<file path="src/rtl/timebase_tick_gen_if.sv">
// Control/status bundle for timebase_tick_gen: the controller drives the mode and
// enables, and the tick generator returns its tick, count and decoded frequency.
interface timebase_tick_gen_if #(
  parameter int SEL_W  = 2,
  parameter int FREQ_W = 4,
  parameter int TCNT_W = 8
);
  logic              en;
  logic              clr;
  logic [SEL_W-1:0]  sel_req;
  logic [FREQ_W-1:0] freq_code;
  logic              tick;
  logic [TCNT_W-1:0] tick_count;
  logic              mode_pending;
  logic              minute_tick;

  modport master (
    output en, clr, sel_req,
    input  freq_code, tick, tick_count, mode_pending, minute_tick
  );

  modport slave (
    input  en, clr, sel_req,
    output freq_code, tick, tick_count, mode_pending, minute_tick
  );
endinterface

</file>
<file path="src/rtl/timebase_tick_gen.sv">
// Programmable-period tick enable with mode changes taken only at tick boundaries.
// Optional macro TIMEBASE_MINUTE_TICK_EN adds a 60-tick sec_cnt and minute_tick pulse.
module timebase_tick_gen #(
  parameter int SEL_W      = 2,
  parameter int BASE_FREQ  = 1,
  parameter int FREQ_W     = 4,
  parameter int TICK_SCALE = 1000,
  parameter int CNT_W      = 14,
  parameter int TCNT_W     = 8
) (
  input  logic              clk,
  input  logic              rst,
  timebase_tick_gen_if.slave bus
);

  localparam longint MAX_CODE = longint'(BASE_FREQ) << ((1 << SEL_W) - 1);
  localparam longint MAX_P    = MAX_CODE * longint'(TICK_SCALE);

  if (MAX_P > (longint'(1) << CNT_W)) begin : g_bad_cnt_w
    $error("timebase_tick_gen: longest period %0d does not fit CNT_W=%0d", MAX_P, CNT_W);
  end
  if (MAX_CODE >= (longint'(1) << FREQ_W)) begin : g_bad_freq_w
    $error("timebase_tick_gen: frequency code %0d does not fit FREQ_W=%0d", MAX_CODE, FREQ_W);
  end

  // Terminal count P(k)-1; P is formed wider than the counter so P = 2**CNT_W is legal.
  function automatic logic [CNT_W-1:0] term_of(input logic [SEL_W-1:0] k);
    longint p;
    p = (longint'(BASE_FREQ) << k) * longint'(TICK_SCALE) - longint'(1);
    return p[CNT_W-1:0];
  endfunction

  function automatic logic [FREQ_W-1:0] freq_of(input logic [SEL_W-1:0] k);
    longint f;
    f = longint'(BASE_FREQ) << k;
    return f[FREQ_W-1:0];
  endfunction

  logic [SEL_W-1:0]  sel_req;
  logic              en;
  logic              clr;
  logic [SEL_W-1:0]  cur_sel;
  logic [CNT_W-1:0]  cnt;
  logic              tick;
  logic [TCNT_W-1:0] tick_count;
  logic              terminal;

  assign sel_req  = bus.sel_req;
  assign en       = bus.en;
  assign clr      = bus.clr;
  assign terminal = (cnt == term_of(cur_sel));

  always_ff @(posedge clk or posedge rst) begin
    if (rst) begin
      cnt        <= '0;
      tick       <= 1'b0;
      tick_count <= '0;
      cur_sel    <= '0;
    end else if (clr) begin
      cnt        <= '0;
      tick       <= 1'b0;
      tick_count <= '0;
      cur_sel    <= sel_req;
    end else if (!en) begin
      tick       <= 1'b0;
    end else if (terminal) begin
      cnt        <= '0;
      tick       <= 1'b1;
      tick_count <= tick_count + TCNT_W'(1);
      cur_sel    <= sel_req;
    end else begin
      cnt        <= cnt + CNT_W'(1);
      tick       <= 1'b0;
    end
  end

  assign bus.tick         = tick;
  assign bus.tick_count   = tick_count;
  assign bus.freq_code    = freq_of(cur_sel);
  assign bus.mode_pending = (sel_req != cur_sel);

`ifdef TIMEBASE_MINUTE_TICK_EN
  logic [5:0] sec_cnt;
  logic       minute_tick;

  always_ff @(posedge clk or posedge rst) begin
    if (rst) begin
      sec_cnt     <= '0;
      minute_tick <= 1'b0;
    end else if (clr) begin
      sec_cnt     <= '0;
      minute_tick <= 1'b0;
    end else if (en && terminal) begin
      if (sec_cnt == 6'd59) begin
        sec_cnt     <= '0;
        minute_tick <= 1'b1;
      end else begin
        sec_cnt     <= sec_cnt + 6'd1;
        minute_tick <= 1'b0;
      end
    end else begin
      minute_tick <= 1'b0;
    end
  end

  assign bus.minute_tick = minute_tick;
`else
  assign bus.minute_tick = 1'b0;
`endif

endmodule
</file>
<file path="src/flat_wrapper.sv">
// flat-port wrapper written by rule: the top's interface ports become plain ports
module timebase_tick_gen_flat 
#(
  parameter int SEL_W      = 2,
  parameter int BASE_FREQ  = 1,
  parameter int FREQ_W     = 4,
  parameter int TICK_SCALE = 1000,
  parameter int CNT_W      = 14,
  parameter int TCNT_W     = 8
)
  (clk, rst, bus_en, bus_clr, bus_sel_req, bus_freq_code, bus_tick, bus_tick_count, bus_mode_pending, bus_minute_tick);
  timebase_tick_gen_if #(.SEL_W(SEL_W), .FREQ_W(FREQ_W), .TCNT_W(TCNT_W)) bus_i ();
  input  logic clk;
  input  logic rst;
  input wire logic [$bits(bus_i.en)-1:0] bus_en;
  input wire logic [$bits(bus_i.clr)-1:0] bus_clr;
  input wire logic [$bits(bus_i.sel_req)-1:0] bus_sel_req;
  output wire logic [$bits(bus_i.freq_code)-1:0] bus_freq_code;
  output wire logic [$bits(bus_i.tick)-1:0] bus_tick;
  output wire logic [$bits(bus_i.tick_count)-1:0] bus_tick_count;
  output wire logic [$bits(bus_i.mode_pending)-1:0] bus_mode_pending;
  output wire logic [$bits(bus_i.minute_tick)-1:0] bus_minute_tick;
  assign bus_i.en = bus_en;
  assign bus_i.clr = bus_clr;
  assign bus_i.sel_req = bus_sel_req;
  assign bus_freq_code = bus_i.freq_code;
  assign bus_tick = bus_i.tick;
  assign bus_tick_count = bus_i.tick_count;
  assign bus_mode_pending = bus_i.mode_pending;
  assign bus_minute_tick = bus_i.minute_tick;
  timebase_tick_gen #(.SEL_W(SEL_W), .BASE_FREQ(BASE_FREQ), .FREQ_W(FREQ_W), .TICK_SCALE(TICK_SCALE), .CNT_W(CNT_W), .TCNT_W(TCNT_W)) u_core (.clk(clk), .rst(rst), .bus(bus_i));
endmodule
</file>
<file path="config.mk">
export PLATFORM = ihp-sg13g2
export DESIGN_NAME = timebase_tick_gen_flat
export DESIGN_NICKNAME = d
export VERILOG_FILES = /design/src/rtl/timebase_tick_gen_if.sv /design/src/rtl/timebase_tick_gen.sv /design/src/flat_wrapper.sv
export SDC_FILE = /design/constraint.sdc
export NUM_CORES = 1
export LEC_CHECK = 0
export ABC_AREA = 0
export BUFFER_PORTS_ARGS = -buffer_cell sg13g2_buf_2
export CAP_MARGIN = 20
export CELL_PAD_IN_SITES_DETAIL_PLACEMENT = 0
export CELL_PAD_IN_SITES_GLOBAL_PLACEMENT = 1
export CORE_MARGIN = 24
export CORE_UTILIZATION = 46
export DETAILED_ROUTE_END_ITERATION = 6
export GPL_ROUTABILITY_DRIVEN = 0
export GPL_TIMING_DRIVEN = 1
export PLACE_DENSITY_LB_ADDON = 0.1
export SKIP_LAST_GASP = 1
export SLEW_MARGIN = 15
export SYNTH_ARGS = -nofsm -noshare
export SYNTH_HDL_FRONTEND = slang
export SYNTH_SLANG_ARGS = --single-unit
</file>
<file path="constraint.sdc">
create_clock -name clk -period 1.66 [get_ports clk]
set_input_delay 0.166 -clock clk [delete_from_list [all_inputs] [get_ports clk]]
set_output_delay 0.166 -clock clk [all_outputs]
set_load 0.01 [all_outputs]
</file>
<file path="ihp-sg13g2_excerpts/config.mk">
# Excerpt of ihp-sg13g2/config.mk
# A value set with ?= is a default, which the design's own settings replace.
export DONT_USE_CELLS += \
sg13g2_lgcp_1 \
sg13g2_sighold \
sg13g2_slgcp_1 \
sg13g2_dfrbp_2
export MIN_ROUTING_LAYER    ?= Metal2
export MAX_ROUTING_LAYER    ?= Metal5
</file>
<file path="ihp-sg13g2_excerpts/tech.lef">
# Excerpt of ihp-sg13g2/lef/sg13g2_tech.lef
LAYER Metal1
  TYPE ROUTING ;
  DIRECTION HORIZONTAL ;
  PITCH 0.42 ;
  WIDTH 0.16 ;
END Metal1
LAYER Metal2
  TYPE ROUTING ;
  DIRECTION VERTICAL ;
  PITCH 0.48 ;
  WIDTH 0.20 ;
END Metal2
LAYER Metal3
  TYPE ROUTING ;
  DIRECTION HORIZONTAL ;
  PITCH 0.42 ;
  WIDTH 0.20 ;
END Metal3
LAYER Metal4
  TYPE ROUTING ;
  DIRECTION VERTICAL ;
  PITCH 0.48 ;
  WIDTH 0.20 ;
END Metal4
LAYER Metal5
  TYPE ROUTING ;
  DIRECTION HORIZONTAL ;
  PITCH 0.42 ;
  WIDTH 0.20 ;
END Metal5
# Excerpt of ihp-sg13g2/lef/sg13g2_stdcell.lef
SITE CoreSite
  CLASS CORE ;
  SIZE 0.48 BY 3.78 ;
END CoreSite
</file>
<file path="ihp-sg13g2_excerpts/setRC.tcl">
# Excerpt of ihp-sg13g2/setRC.tcl
# kohm/um and pF/um, for estimates until the routed wires are extracted.
set_layer_rc -layer Metal2 -resistance 2.53519E-03 -capacitance 1.69121E-04
set_layer_rc -layer Metal3 -resistance 1.54329E-03 -capacitance 1.82832E-04
set_layer_rc -layer Metal4 -resistance 6.31424E-04 -capacitance 1.66454E-04
set_layer_rc -layer Metal5 -resistance 6.84051E-04 -capacitance 8.57431E-05
set_wire_rc -signal -resistance 2.07259E-03 -capacitance 1.73072E-04
set_wire_rc -clock -resistance 2.48603E-03 -capacitance 1.44812E-04
</file>
<file path="ihp-sg13g2_excerpts/cells.lib">
/* Parts of the Liberty data used for synthesis and timing (excerpt, values as in the source). It
   holds, for a selection of cell families, the type with the most instances after synthesis of the
   first run. It also covers part of the worst setup path after synthesis of the first run. Delay
   tables are given for some arcs of that path. The other tables are samples, cut to their first
   index points. Other cells, attributes and tables are omitted. */
/* ihp-sg13g2/lib/sg13g2_stdcell_typ_1p20V_25C.lib */
library (sg13g2_stdcell_typ_1p20V_25C) {
  delay_model : table_lookup;
  capacitive_load_unit (1,pf);
  leakage_power_unit : "1pW";
  time_unit : "1ns";
  voltage_unit : "1V";
  nom_temperature : 25;
  nom_voltage : 1.2;
  operating_conditions (sg13g2_stdcell_typ_1p20V_25C) {
    process : 1;
    temperature : 25;
    voltage : 1.2;
  }
  power_lut_template (POWER_7x7ds1) {
    variable_1 : input_transition_time;
    variable_2 : total_output_net_capacitance;
  }
  lu_table_template (TIMING_DELAY_7x7ds1) {
    variable_1 : input_net_transition;
    variable_2 : total_output_net_capacitance;
  }
  power_lut_template (passive_POWER_7x1ds1) {
    variable_1 : input_transition_time;
  }
  cell (sg13g2_dfrbpq_1) {
    area : 48.9888;
    cell_leakage_power : 510.516;
    pin (Q) {
      direction : "output";
      function : "IQ";
      max_capacitance : 0.3;
    }
    pin (CLK) {
      direction : "input";
      capacitance : 0.00276968;
      rise_capacitance : 0.00296935;
      fall_capacitance : 0.00253673;
      internal_power () {
        rise_power (passive_POWER_7x1ds1) {
          index_1 ("0.0186, 0.0966, 0.174");
          values ( \
            "0.0110468, 0.0106605, 0.0106869" \
          );
        }
      }
    }
    pin (D) {
      direction : "input";
      capacitance : 0.00141962;
      rise_capacitance : 0.00140953;
      fall_capacitance : 0.00142972;
    }
    pin (RESET_B) {
      direction : "input";
      capacitance : 0.00508666;
      rise_capacitance : 0.00509659;
      fall_capacitance : 0.00507838;
    }
    ff (IQ,IQN) {
      clear : "RESET_B'";
      clocked_on : "CLK";
      next_state : "D";
    }
  }
  cell (sg13g2_mux2_1) {
    area : 18.144;
    cell_leakage_power : 246.339;
    pin (X) {
      direction : "output";
      function : "(!S*A0)+(S*A1)";
      max_capacitance : 0.3;
    }
    pin (A0) {
      direction : "input";
      capacitance : 0.00278055;
      rise_capacitance : 0.00282301;
      fall_capacitance : 0.00273808;
    }
    pin (A1) {
      direction : "input";
      capacitance : 0.00288461;
      rise_capacitance : 0.0029269;
      fall_capacitance : 0.00284232;
    }
    pin (S) {
      direction : "input";
      capacitance : 0.00505031;
      rise_capacitance : 0.00509659;
      fall_capacitance : 0.00500403;
    }
  }
  cell (sg13g2_nand2_1) {
    area : 7.2576;
    cell_leakage_power : 81.2456;
    pin (Y) {
      direction : "output";
      function : "!(A*B)";
      max_capacitance : 0.3;
    }
    pin (A) {
      direction : "input";
      capacitance : 0.00288593;
      rise_capacitance : 0.00292764;
      fall_capacitance : 0.00284422;
    }
    pin (B) {
      direction : "input";
      capacitance : 0.00297812;
      rise_capacitance : 0.00309603;
      fall_capacitance : 0.0028602;
    }
  }
  cell (sg13g2_nor2_1) {
    area : 7.2576;
    cell_leakage_power : 82.9235;
    pin (Y) {
      direction : "output";
      function : "!(A+B)";
      max_capacitance : 0.3;
      timing () {
        related_pin : "B";
        timing_sense : negative_unate;
        timing_type : combinational;
        cell_rise (TIMING_DELAY_7x7ds1) {
          index_1 ("0.0186, 0.0966, 0.174, 0.3294, 0.6408, 1.263, 2.5074");
          index_2 ("0.001, 0.0234, 0.039, 0.0648, 0.108, 0.18, 0.3");
          values ( \
            "0.0354437, 0.167884, 0.257977, 0.406183, 0.654438, 1.06774, 1.75696", \
            "0.0583183, 0.203188, 0.293381, 0.442158, 0.690831, 1.10461, 1.79402", \
            "0.0706742, 0.236449, 0.327929, 0.476635, 0.725244, 1.14, 1.82824", \
            "0.0875366, 0.294866, 0.395804, 0.54924, 0.798443, 1.21217, 1.90141", \
            "0.110238, 0.382659, 0.507416, 0.682432, 0.944948, 1.36212, 2.05097", \
            "0.139966, 0.503209, 0.664244, 0.885028, 1.19355, 1.64636, 2.34522", \
            "0.178398, 0.659607, 0.878351, 1.16965, 1.5666, 2.11326, 2.89652" \
          );
        }
      }
      internal_power () {
        related_pin : "B";
        rise_power (POWER_7x7ds1) {
          index_1 ("0.0186, 0.0966");
          index_2 ("0.001, 0.0234, 0.039");
          values ( \
            "0.00214703, 0.00254861, 0.00255102", \
            "0.00206685, 0.00230515, 0.00233929" \
          );
        }
      }
    }
    pin (A) {
      direction : "input";
      capacitance : 0.00304068;
      rise_capacitance : 0.00301218;
      fall_capacitance : 0.00306918;
    }
    pin (B) {
      direction : "input";
      capacitance : 0.00291906;
      rise_capacitance : 0.00299277;
      fall_capacitance : 0.00284534;
    }
  }
  cell (sg13g2_or3_1) {
    area : 12.7008;
    pin (X) {
      direction : "output";
      function : "(A+B+C)";
      max_capacitance : 0.3;
      timing () {
        related_pin : "A";
        timing_sense : positive_unate;
        timing_type : combinational;
        cell_fall (TIMING_DELAY_7x7ds1) {
          index_1 ("0.0186, 0.0966, 0.174, 0.3294, 0.6408, 1.263, 2.5074");
          index_2 ("0.001, 0.0234, 0.039, 0.0648, 0.108, 0.18, 0.3");
          values ( \
            "0.132965, 0.207909, 0.245782, 0.305111, 0.401713, 0.561634, 0.828192", \
            "0.159973, 0.235072, 0.273302, 0.332383, 0.429097, 0.589222, 0.855583", \
            "0.178827, 0.255109, 0.293378, 0.352727, 0.449475, 0.60967, 0.876495", \
            "0.206622, 0.286128, 0.324857, 0.384753, 0.481679, 0.642128, 0.908467", \
            "0.24427, 0.330144, 0.37013, 0.430836, 0.528326, 0.689079, 0.955634", \
            "0.289258, 0.387902, 0.430569, 0.492616, 0.591322, 0.751431, 1.01868", \
            "0.342983, 0.462711, 0.511699, 0.57969, 0.682165, 0.843963, 1.11106" \
          );
        }
      }
    }
    pin (A) {
      direction : "input";
      capacitance : 0.00259423;
      rise_capacitance : 0.00260481;
      fall_capacitance : 0.00258366;
    }
    pin (B) {
      direction : "input";
      capacitance : 0.00252763;
      rise_capacitance : 0.00256438;
      fall_capacitance : 0.00249088;
    }
    pin (C) {
      direction : "input";
      capacitance : 0.00240308;
      rise_capacitance : 0.00249939;
      fall_capacitance : 0.00230678;
    }
  }
  cell (sg13g2_xnor2_1) {
    area : 14.5152;
    cell_leakage_power : 194.767;
    pin (Y) {
      direction : "output";
      function : "!(A^B)";
      max_capacitance : 0.3;
    }
    pin (A) {
      direction : "input";
      capacitance : 0.00562179;
      rise_capacitance : 0.00565498;
      fall_capacitance : 0.0055886;
    }
    pin (B) {
      direction : "input";
      capacitance : 0.00508831;
      rise_capacitance : 0.00510961;
      fall_capacitance : 0.00506701;
    }
  }
}
</file>
# Yosys cells after proc, flatten, opt, wreduce, memory -nomap -nowiden
# Index checks and enable logic that the tools add are counted.
[word_totals]
ramBits = 0
latchBits = 0
rom_bits = 0
register_bits = 25
word_cells = 26
out_inout_bits = 15
input_bits = 6
n_memories = 0
[op_classes]
n_mul = 1
reduce_logical = 3
n_lt_le_gt_ge = 0
bitwise = 0
addsub = 3
n_mux = 12
shifts = 1
div_mod_pow = 0
eq_ne = 2
[op_table]
columns = ["operator", "n"]
rows = [
  ["64-bit by 8-bit multiplier with 11-bit output, second input constant", 1],
  ["1-bit by 2-bit << shifter with 64-bit output, first input constant", 1],
  ["14-bit two-way mux", 3],
  ["8-bit two-way mux", 3],
  ["14-bit by 1-bit adder with 14-bit output, second input constant", 1],
  ["14-bit equality test", 1],
  ["14-bit by 2-bit subtractor with 14-bit output, second input constant", 1],
  ["8-bit by 1-bit adder with 8-bit output, second input constant", 1],
  ["2-bit two-way mux", 3],
  ["2-bit nonzero test", 2],
  ["1-bit two-way mux", 3],
  ["2-bit != test", 1],
  ["2-bit AND reduction", 1],
]

# Logic depth before layout (Yosys ltp)
# Gate-level depths: netlist of the first run.
[depth]
word_depth = 7
depth_mapped = 6
depth_no_buf = 5

# Worst setup path after synthesis of the first run
# Ideal clock, no wire load.
[synth_timing]
kind = "reg2reg"
from = "register u_core.cur_sel[1]"
to = "register u_core.tick_count[7] (netlist: u_core.bus.tick_count[7])"
arrival_time_ns = 1.131
path_stages_with_launch = 7
setup_ns = 0.122
synth_period_minus_slack_ns = 1.253
slack_ns = 0.407
n_path_buf = 1
required_ns = 1.538
cell_sequence = "dfrbpq_1 -> nor2_1 -> mux2_1 -> or3_1 -> buf_4 -> nor4_2 -> mux2_1"
[synth_between]
elab_chain_len = 6
[synth_lines]
columns = ["element", "line", "rtl"]
rows = [
  ["start, declared", "timebase_tick_gen.sv:42", "logic [SEL_W-1:0] cur_sel;"],
  ["start signal, assigned", "timebase_tick_gen.sv:63", "cur_sel <= sel_req;"],
  ["start signal, assigned", "timebase_tick_gen.sv:70", "cur_sel <= sel_req;"],
  ["1-bit by 2-bit << shifter with 64-bit output", "timebase_tick_gen.sv:29", "p = (longint'(BASE_FREQ) << k) * longint'(TICK_SCALE) - longint'(1);"],
  ["via bus_freq_code[0]", "flat_wrapper.sv:18", "output wire logic [$bits(bus_i.freq_code)-1:0] bus_freq_code;"],
  ["64-bit by 8-bit multiplier with 11-bit output", "timebase_tick_gen.sv:29", ""],
  ["14-bit by 2-bit subtractor with 14-bit output", "timebase_tick_gen.sv:29", ""],
  ["14-bit equality test", "timebase_tick_gen.sv:51", "assign terminal = (cnt == term_of(cur_sel));"],
  ["2-bit nonzero test (no line)", "-", ""],
  ["2-bit AND reduction (no line)", "-", ""],
  ["end signal, assigned", "timebase_tick_gen.sv:69", "tick_count <= tick_count + TCNT_W'(1);"],
  ["end, declared", "timebase_tick_gen.sv:45", "logic [TCNT_W-1:0] tick_count;"],
]
# The timed path passes the listed nets, and every way through them passes these cells.
# A chain may end at the register's enable or synchronous reset.

# Final worst setup path of the first run
[layout_timing]
from = "register u_core.cur_sel[1]"
to = "register u_core.tick_count[7] (netlist: u_core.bus.tick_count[7])"
[layout_between]
elab_chain_len = 6
[layout_lines]
columns = ["element", "line"]
rows = [
  ["1-bit by 2-bit << shifter with 64-bit output", "timebase_tick_gen.sv:29"],
  ["64-bit by 8-bit multiplier with 11-bit output", "timebase_tick_gen.sv:29"],
  ["14-bit by 2-bit subtractor with 14-bit output", "timebase_tick_gen.sv:29"],
  ["14-bit equality test", "timebase_tick_gen.sv:51"],
  ["2-bit nonzero test (no line)", "-"],
  ["2-bit AND reduction (no line)", "-"],
]
# Every way passes these cells.

# Cells and area after synthesis of the first run, for the excerpt's cell types
[synth_cells_by_type]
columns = ["lib_cell", "n", "area_um2"]
rows = [
  ["nor2_1", 26, 188.7],
  ["dfrbpq_1", 25, 1224.7],
  ["nand2_1", 12, 87.1],
  ["mux2_1", 10, 181.4],
  ["xnor2_1", 8, 116.1],
  ["or3_1", 3, 38.1],
  ["other types (21)", 76, 776.5],
  ["all cells", 160, 2612.7],
]

# Cell delays on the worst setup path before layout of the first run
# Ideal clock, no wire load.
[synth_launch]
kind = "reg2reg"
launch_clk_at_ns = 0.0000
[synth_path_arcs]
columns = ["lib_cell", "arc", "edges", "in_slew_ns", "fanout", "load_pF", "arc_delay_ns"]
rows = [
  ["dfrbpq_1", "CLK to Q", "rise to fall", 0.0000, 8, 0.0244, 0.2022],
  ["nor2_1", "B to Y", "fall to rise", 0.0815, 2, 0.0151, 0.1436],
  ["mux2_1", "S to X", "rise to fall", 0.1467, 2, 0.0056, 0.1993],
  ["or3_1", "A to X", "fall to fall", 0.0429, 2, 0.0067, 0.1605],
  ["buf_4", "A to X", "fall to fall", 0.0456, 10, 0.0429, 0.1046],
  ["nor4_2", "B to Y", "fall to rise", 0.0475, 1, 0.0051, 0.1404],
  ["mux2_1", "S to X", "rise to fall", 0.1223, 1, 0.0014, 0.1803],
]
[synth_path_end]
arrival_time_ns = 1.1308
required_ns = 1.5382
slack_ns = 0.4074

==> flow_summary.ini, run 1 <==
[layout]
layout.cells.non_filler = 191
multi_input_area_sq_um = 1280
regArea_sq_um = 1220
final.fill_count = 303
antenna_cells = 0
design_area_sq_um = 2900
syn_to_final_growth_pct = 10.8
nets = 196
drive_gt1_share_pct = 15.7

[placed_design]
numPortBuffers = 19
dp_cells = 183
dp_hpwl_mm = 3.41
place_ws_ns = 0.287
place_area_sq_um = 2810

[critical_path]
cp.arrival_ns = 1.47
worst-path-buf-inv = 1
ff2ff_setup_slack_ns = 0.27
crit_family = simple AND/OR/NAND/NOR gates
cpMaxStageDelayCell = dfrbpq_1
worst_ep_required_time_ns = 1.75
crit_path_start_kind = flop
critPathKind = flop to flop
cp_slowest_stage_delay_ns = 0.24
ff2ff_path_depth = 6
cp_common_cell = mux2_1
path_max_fanout = 8
r2r_end = u_core.bus.tick_count[7]
path_cells = nor2_1 > mux2_1 > or3_1 > buf_1 > nor4_2 > mux2_1
r2r-start = u_core.cur_sel[1]
crit_path_end_kind = flop

[sta]
final-setup-viol-count = 0
fin_hold_ws_ns = 0.132
final-hold-violation-count = 0
max_slew_margin_pct = 82.4
final.setup.worst_slack_ns = 0.274
skew_ns = 0.00277
drv_fanout = 0
fmax_ghz = 0.721
rsz0062_at_grt = false
setup_tns_ns = 0
slew_viol_final = 0
final.min_clock_period_ns = 1.39
worst_pin_slew_ns = 0.441
post-route-period-util_pct = 83.5

[worst_hold_path]
min_from = bus_clr
min_to = u_core.cnt[13]
hold_class = input port to flop
holdPathStages = 2

[clock_network]
postCtsSetupBuffers = 0
clock_path_buffers = 2
cts_sinks = 25
numCtsBuffers = 5
tritoncts = done
ctsHtreeMaxLevel = 2
clk_latency_ns = 0.20
cts_root_buf = buf_4
ctsResizeCount = 0
postCtsHoldBufs = 0
clkTransAtPathRegs_ns = 0.05

[route]
initialDrtViolationCount = 48
route.metal4.wl_microns = 27
vias = 1106
drtPass1Iterations = 4
wl_metal2_mm = 2.39
wire_per_inst_microns = 22.4
wl_metal3_mm = 1.87
antenna_left = 0
route.detailed.drc = 0
via_per_inst = 5.79
drt_wl_total_mm = 4.28

[yosys]
synthTopCellsByArea = dfrbpq_1 (47%), nor2_1 (7.2%), mux2_1 (6.9%), xnor2_1 (4.4%), nor2b_1 (3.8%)
avgSynthCellArea_sq_um = 16.3
synth_compound_area_share_pct = 2.91
synth-simple-area-share_pct = 31.5
ys_warn_count = 1
syn_inst = 160
synthDistinctLibCells = 27
synthMuxAreaShare_pct = 6.94
synth_nets = 166
synth_top_area_share_pct = 46.9
ys_seq_elements = 25
synth_comb_area_leader = simple AND/OR/NAND/NOR gates
synth_xor_area_share_pct = 7.78
yosysTopAreaCell = dfrbpq_1
syn-cell-area_sq_um = 2610
seq_area_frac_synth_pct = 46.9
synth-main-ff-cell = dfrbpq_1

[die]
initial_utilization_pct = 48.3
num_tap_cells = 0
die_h_microns = 123
io-pin-count = 21
rows = 19
fp.coreArea_sq_um = 5410
die_x_microns = 123
dieArea_sq_um = 15200

[global_route]
antenna_found_initial = 0
first_global_vias = 1179
grt_pass1_wl_mm = 7.16
grt_usage_pct = 4.15
grt_max_degree = 9
grt-ovfl-total = 0

[status]
status = finished, final reports clean

[power_and_ir_drop]
powerDensity_nw_per_um2 = 395
leakagePower_nw = 169
peakVddDrop_v = 0.00207

[flow_run]
maxCapViolations = 0
[worst max path at each step]
stage,startpoint,endpoint,slack (ns),cells past startpoint
global placement,u_core.cur_sel[1],u_core.bus.tick_count[7],0.30,6
floorplan,u_core.cur_sel[1],u_core.bus.tick_count[7],0.41,6
CTS,u_core.cur_sel[1],u_core.bus.tick_count[7],0.27,6
detailed placement,u_core.cur_sel[1],u_core.bus.tick_count[7],0.29,6
finish,u_core.cur_sel[1],u_core.bus.tick_count[7],0.27,6
global route,u_core.cnt[0],u_core.bus.tick_count[7],0.18,6
[through the flow]
step / util [%] / power [mW]
2_1_floorplan: - / 0.878
3_3_place_gp: 51.9 / 0.902
3_5_place_dp: 51.9 / 0.904
4_1_cts: 53.5 / 1.15
5_1_grt: 53.5 / 1.18
6_report: 53.5 / 1.14
[report_power, final]
group	internal [mW]	total [mW]	switching [mW]
sequential	0.821	0.829	0.00757
combinational	0.0271	0.0623	0.0352
clock	0.117	0.254	0.137
[metal layers]
metal | vias up | share of wire, % | GRT usage [%]
Metal5 | - | 0 | 0
Metal4 | 0 | 0.63 | 0
Metal3 | 11 | 44 | 6.59
Metal2 | 476 | 56 | 10.5
Metal1 | 619 | - | -
[placed cells by master, fill, tap and decap left out, drive strengths merged]
cell,netlist,routed
or4,1,1
mux2,10,10
o21ai,6,6
nand2,12,12
nor3,8,8
nand3,8,8
or2,2,2
tielo,1,1
xnor2,8,8
nor2,26,26
nor2b,11,11
a22oi,2,2
buf,7,35
nor4,6,6
and4,2,2
or3,3,3
and3,1,1
and2,4,4
xor2,6,6
inv,7,10
nand2b,2,2
dfrbpq,25,25
nand4,2,2
[registers in the layout (all words and copies together), names as in the netlist]
signal and cells:
u_core.bus.tick 1, u_core.bus.tick_count 8, u_core.cnt 14, u_core.cur_sel 2
[cell usage after synthesis (4+ instances only)]
library cell / instances
nor2_1: 26
dfrbpq_1: 25
nand2_1: 12
nor2b_1: 11
mux2_1: 10
nand3_1: 8
xnor2_1: 8
inv_1: 7
nor3_1: 6
o21ai_1: 6
xor2_1: 6
buf_1: 5
and2_1: 4
[area by class of cell]
class,count,share of cell area (%)
clock inverters,3,0.564
multi-input cells,120,44.3
clock buffers,5,2.51
flip-flops and latches,25,42.3
inverters,7,1.32
repair buffers,30,8.77
tie cells,1,0.251
[logic make-up after synthesis]
kind of cell | count (synthesis)
AOI/OAI and AO/OA | 8
xor gates and xnor gates | 14
buffers and inverters | 14
DFF | 25
muxes | 10
other | 1
and+or+nand+nor | 88
(Power assumes the default switching activity.)
==> run 2, diff against run 1 <==
Clock period 1.66 ns to 1.4 ns, I/O delays scaled along.
==> run 2 against run 1 <==
  * Sequential share of layout area shrank 0.91 points
  * Final cell count is 2.6% higher
  * Power increased by 19%
  * Setup slack got worse by 0.21 ns
  * Clock skew hardly changed
==> flow_summary.ini, run 2 (synthesized netlist as in run 1, its figures left out) <==
[status]
status = finished, final reports clean

[global_route]
grt_usage_pct = 4.32
first_global_vias = 1239
grt_pass1_wl_mm = 7.58
grt-ovfl-total = 0
antenna_found_initial = 0
grt_max_degree = 9

[power_and_ir_drop]
power_frac_seq_pct = 72.3
powerDensity_nw_per_um2 = 459
power.switching_uw = 212
pwr-share-clk_pct = 21.8
combPwrFrac_pct = 5.9
intPower_mw = 1.15
switching_share_pct = 15.6
leakagePower_nw = 162
peakVddDrop_v = 0.00306
finalPower_mw = 1.36

[layout]
final.fill_count = 321
top_register = u_core.cnt
post-route-util_pct = 54.7
final_common_cell = dfrbpq_1
nets = 201
design_area_sq_um = 2960
multi_input_area_sq_um = 1300
largest_reg_flops = 14
regArea_sq_um = 1220
top_regs = u_core.cnt (14), u_core.bus.tick_count (8), u_core.cur_sel (2)
antenna_cells = 0
final_cell_mix = dfrbpq_1 (25), nor2_1 (24), buf_2 (21)
syn_to_final_growth_pct = 13.3
drive_gt1_share_pct = 17.9

[placed_design]
place_area_sq_um = 2840
numPortBuffers = 19
dp_hpwl_mm = 3.55

[sta]
fin_hold_ws_ns = 0.114
final.min_clock_period_ns = 1.34
post-route-period-util_pct = 95.8
slew_viol_final = 0
skew_ns = 0.00246
drv_fanout = 0
max_slew_margin_pct = 88.2
final-hold-violation-count = 0
setup_tns_ns = 0
rsz0062_at_grt = true
fmax_ghz = 0.746
worst_pin_slew_ns = 0.297
final-setup-viol-count = 0

[critical_path]
endpoint = u_core.bus.tick_count[6]
r2r-start = u_core.cnt[0]
crit_path_end_kind = flop
ff2ff_setup_slack_ns = 0.06
cp_common_cell = or3_1
r2r_end = u_core.bus.tick_count[6]
cp_slowest_stage_delay_ns = 0.22
crit_path_start_kind = flop
critPathKind = flop to flop
cpMaxStageDelayCell = dfrbpq_1
cp.arrival_ns = 1.42
path_cells = nand3_1 > or3_1 > or3_1 > buf_4 > nor4_2 > mux2_1
cp-startpoint = u_core.cnt[0]
ff2ff_path_depth = 6
worst_ep_required_time_ns = 1.48
path_max_fanout = 8

[clock_network]
clk_latency_ns = 0.19
clkTransAtPathRegs_ns = 0.05
ctsHtreeMaxLevel = 2
numCtsBuffers = 5
clock_path_buffers = 2
cts_sinks = 25
cts_root_buf = buf_4
tritoncts = done
postCtsHoldBufs = 0

[route]
vias = 1170
drt_wl_total_mm = 4.57
via_per_inst = 5.97
wire_per_inst_microns = 23.3
initialDrtViolationCount = 62
route.detailed.drc = 0
drtPass1Iterations = 4
antenna_left = 0

[flow_run]
maxCapViolations = 0

[die]
fp.coreArea_sq_um = 5410
die_h_microns = 123
dieArea_sq_um = 15200
num_tap_cells = 0
io-pin-count = 21
rows = 19
initial_utilization_pct = 48.3
die_x_microns = 123

[worst_hold_path]
min_from = bus_clr
hold_class = input port to flop
## run 2: critical path: cells and delay by family, from the launching register on
| kind | cells | cell delay [ns] |
|---|---|---|
| flip-flops | 1 | 0.22 |
| buffers and inverters | 1 | 0.12 |
| multiplexers | 1 | 0.20 |
| AND/OR/NAND/NOR | 4 | 0.68 |
## run 2: power by group through the flow
stage / Sequential [mW] / Combinational [mW] / Clock (mW)
floorplan: 0.994 / 0.0472 / 0
global placement: 0.994 / 0.0794 / 0
detailed placement: 0.995 / 0.0807 / 0
CTS: 0.981 / 0.0819 / 0.307
global route: 0.981 / 0.0916 / 0.336
finish: 0.982 / 0.0808 / 0.296
## run 2: routing by layer
metal	vias up	GRT usage, %	wire (microns)
Metal3	11	6.89	1980
Metal1	627	-	-
Metal2	529	10.8	2530
Metal5	-	0	11
Metal4	3	0.0903	46
## run 2: area by class of cell
| type | count | share of cell area, % |
|---|---|---|
| Tie cell | 1 | 0.245 |
| Timing Repair Buffer | 35 | 10.1 |
| Inverter | 7 | 1.29 |
| Multi-Input combinational cell | 120 | 44.0 |
| Sequential cell | 25 | 41.4 |
| Clock inverter | 3 | 0.552 |
| Clock buffer | 5 | 2.45 |
## run 2: worst min-delay path by stage
stage | to | cells after the start
after global routing | u_core.cnt[13] | 2
after detailed placement | u_core.cnt[2] | 2
after global placement | u_core.cnt[13] | 2
final | u_core.cnt[13] | 2
after CTS | u_core.cnt[13] | 2
after floorplan | u_core.cur_sel[0] | 1
## run 2: metrics by stage
| stage | setup slack [ns] | cells |
|---|---|---|
| after floorplan | 0.147 | 160 |
| after global placement | 0.111 | 188 |
| after detailed placement | 0.0655 | 188 |
| after CTS | 0.0427 | 196 |
| after global routing | -0.00959 | 196 |
| final | 0.0594 | 196 |
## run 2: repair_timing
action	4_1_cts	5_1_grt
setup endpoints to repair	0	13
setup buffers	0	0
resized for setup	0	5
==> run 3, diff against run 2 <==
Settings changed: REMOVE_ABC_BUFFERS from default to 1.
==> run 3 against run 2 <==
  * Fmax is 2.9% higher
  * Combinational power increased by 1%
  * Flip-flop and latch count stayed put
  * Via count decreased by 4.3%
  * Routed wire length shrank 1.8%
  * Sequential power is essentially flat
  * Clock skew about the same
  * Register-to-register slack better by 0.04 ns
  * Utilization shrank 0.20 points
  * Critical endpoint is now u_core.bus.tick_count[7]
  * Largest cell class unchanged
  * Highest routed layer is now Metal4
==> flow_summary.ini, run 3 (synthesized netlist as in run 1, its figures left out) <==
[placed_design]
dp_hpwl_mm = 3.60
numPortBuffers = 19
place_area_sq_um = 2860

[sta]
drv_fanout = 0
post-route-period-util_pct = 93.1
slew_viol_final = 0
final-setup-viol-count = 0
max_slew_margin_pct = 83.1
fmax_ghz = 0.767
worst_pin_slew_ns = 0.424
skew_ns = 0.00253
rsz0062_at_grt = false
final.min_clock_period_ns = 1.30
final-hold-violation-count = 0

[route]
wl_metal3_mm = 2.05
initialDrtViolationCount = 44
route.metal4.wl_microns = 6
route.detailed.drc = 0
antenna_left = 0
wire_per_inst_microns = 22.7
drt_wl_total_mm = 4.49
drtPass1Iterations = 4
via_per_inst = 5.66
wl_metal2_mm = 2.44
vias = 1120
top_layer_used = Metal4

[critical_path]
cp.arrival_ns = 1.39
critPathKind = flop to flop
crit_path_start_kind = flop
r2r-start = u_core.cur_sel[1]
cp_slowest_stage_delay_ns = 0.21
worst_ep_required_time_ns = 1.48
cpMaxStageDelayCell = dfrbpq_1
path_max_fanout = 5
cp-startpoint = u_core.cur_sel[1]
cp_common_cell = mux2_1
crit_path_end_kind = flop
path_cells = nor2_1 > mux2_1 > or3_1 > buf_1 > nor4_2 > mux2_1

[clock_network]
cts_root_buf = buf_4
clk_latency_ns = 0.19
clock_path_buffers = 2
tritoncts = done
ctsHtreeMaxLevel = 2
numCtsBuffers = 5
cts_sinks = 25
clkTransAtPathRegs_ns = 0.05

[layout]
top_regs = u_core.cnt (14), u_core.bus.tick_count (8), u_core.cur_sel (2)
antenna_cells = 0
regArea_sq_um = 1220
syn_to_final_growth_pct = 12.8
final.fill_count = 300
multi_input_area_sq_um = 1280
top_register = u_core.cnt
design_area_sq_um = 2950
drive_gt1_share_pct = 15.7
final_cell_mix = nor2_1 (26), dfrbpq_1 (25), buf_2 (21)
largest_reg_flops = 14
final_common_cell = nor2_1
nets = 203

[die]
num_tap_cells = 0
initial_utilization_pct = 48.3
dieArea_sq_um = 15200
die_x_microns = 123
fp.coreArea_sq_um = 5410
die_h_microns = 123
io-pin-count = 21
rows = 19

[flow_run]
maxCapViolations = 0

[power_and_ir_drop]
finalPower_mw = 1.35
peakVddDrop_v = 0.00764
leakagePower_nw = 167
powerDensity_nw_per_um2 = 459

[global_route]
antenna_found_initial = 0
grt_max_degree = 9
grt-ovfl-total = 0
grt_pass1_wl_mm = 7.31
grt_usage_pct = 4.20
first_global_vias = 1199

[status]
status = finished, final reports clean

[worst_hold_path]
hold_class = input port to flop
min_from = bus_sel_req[0]
-- run 3: cell count changes in the layout (fill, tap and decap cells not counted) --
cell / before / now
nor4_1: 2 / 3
nor4_2: 4 / 3
buf_4: 6 / 5
nor2_1: 24 / 26
buf_1: 13 / 16
nor2_2: 2 / 0
-- run 3: cell type report --
class	instances	area share, %
inverters	7	1.29
tie cells	1	0.246
flip-flops and latches	25	41.5
clock buffers	5	2.46
clock inverters	3	0.554
multi-input cells	120	43.5
repair buffers	37	10.4
-- run 3: final timing paths --
kind                                       endpoint  depth (start not counted)  slack [ns]
setup reg to reg           u_core.bus.tick_count[7]                          6         0.1
min in group asynchronous         u_core.cur_sel[1]                          2        0.30
max in group asynchronous  u_core.bus.tick_count[3]                          3        0.81
hold / removal                    u_core.cur_sel[0]                          2        0.15
hold reg to reg                      u_core.cnt[13]                          2        0.33
setup / recovery           u_core.bus.tick_count[7]                          6         0.1
-- run 3: metal layers --
layer | track usage [%] | vias to the layer above
Metal1 | - | 629
Metal4 | 0 | 0
Metal3 | 7.07 | 6
Metal5 | 0 | -
Metal2 | 10.0 | 485
-- run 3: worst max-delay path, delay by kind of cell, from the launching register on --
kind | cells | cell delay, ns
AND/OR/NAND/NOR | 3 | 0.47
multiplexers | 2 | 0.38
flip-flops | 1 | 0.21
buffers and inverters | 1 | 0.13
-- run 3: metrics by stage --
step                      std cells  utilization [%]  setup TNS (ns)  setup WS, ns  hold WS (ns)
final                           198             54.5               0        0.0970         0.154
after global placement          190             52.8               0         0.130         0.323
after global routing            198             54.5               0        0.0221         0.138
after detailed placement        190             52.8               0        0.0957         0.322
after CTS                       198             54.4               0        0.0818         0.149
after floorplan                 153                -          -0.248        -0.124         0.196
-- run 3: timing repair --
| action | CTS | global route |
|---|---|---|
| hold buffers | 0 | 0 |
| setup buffers | 0 | 0 |
| gates resized for setup | 0 | 2 |
| setup endpoints to repair | 0 | 3 |
-- run 3: power breakdown --
group          internal [mW]  total, mW  switching, mW
Clock                  0.138      0.290          0.151
Sequential             0.974      0.981        0.00673
Combinational         0.0350     0.0820         0.0470
Total                   1.15       1.35          0.205
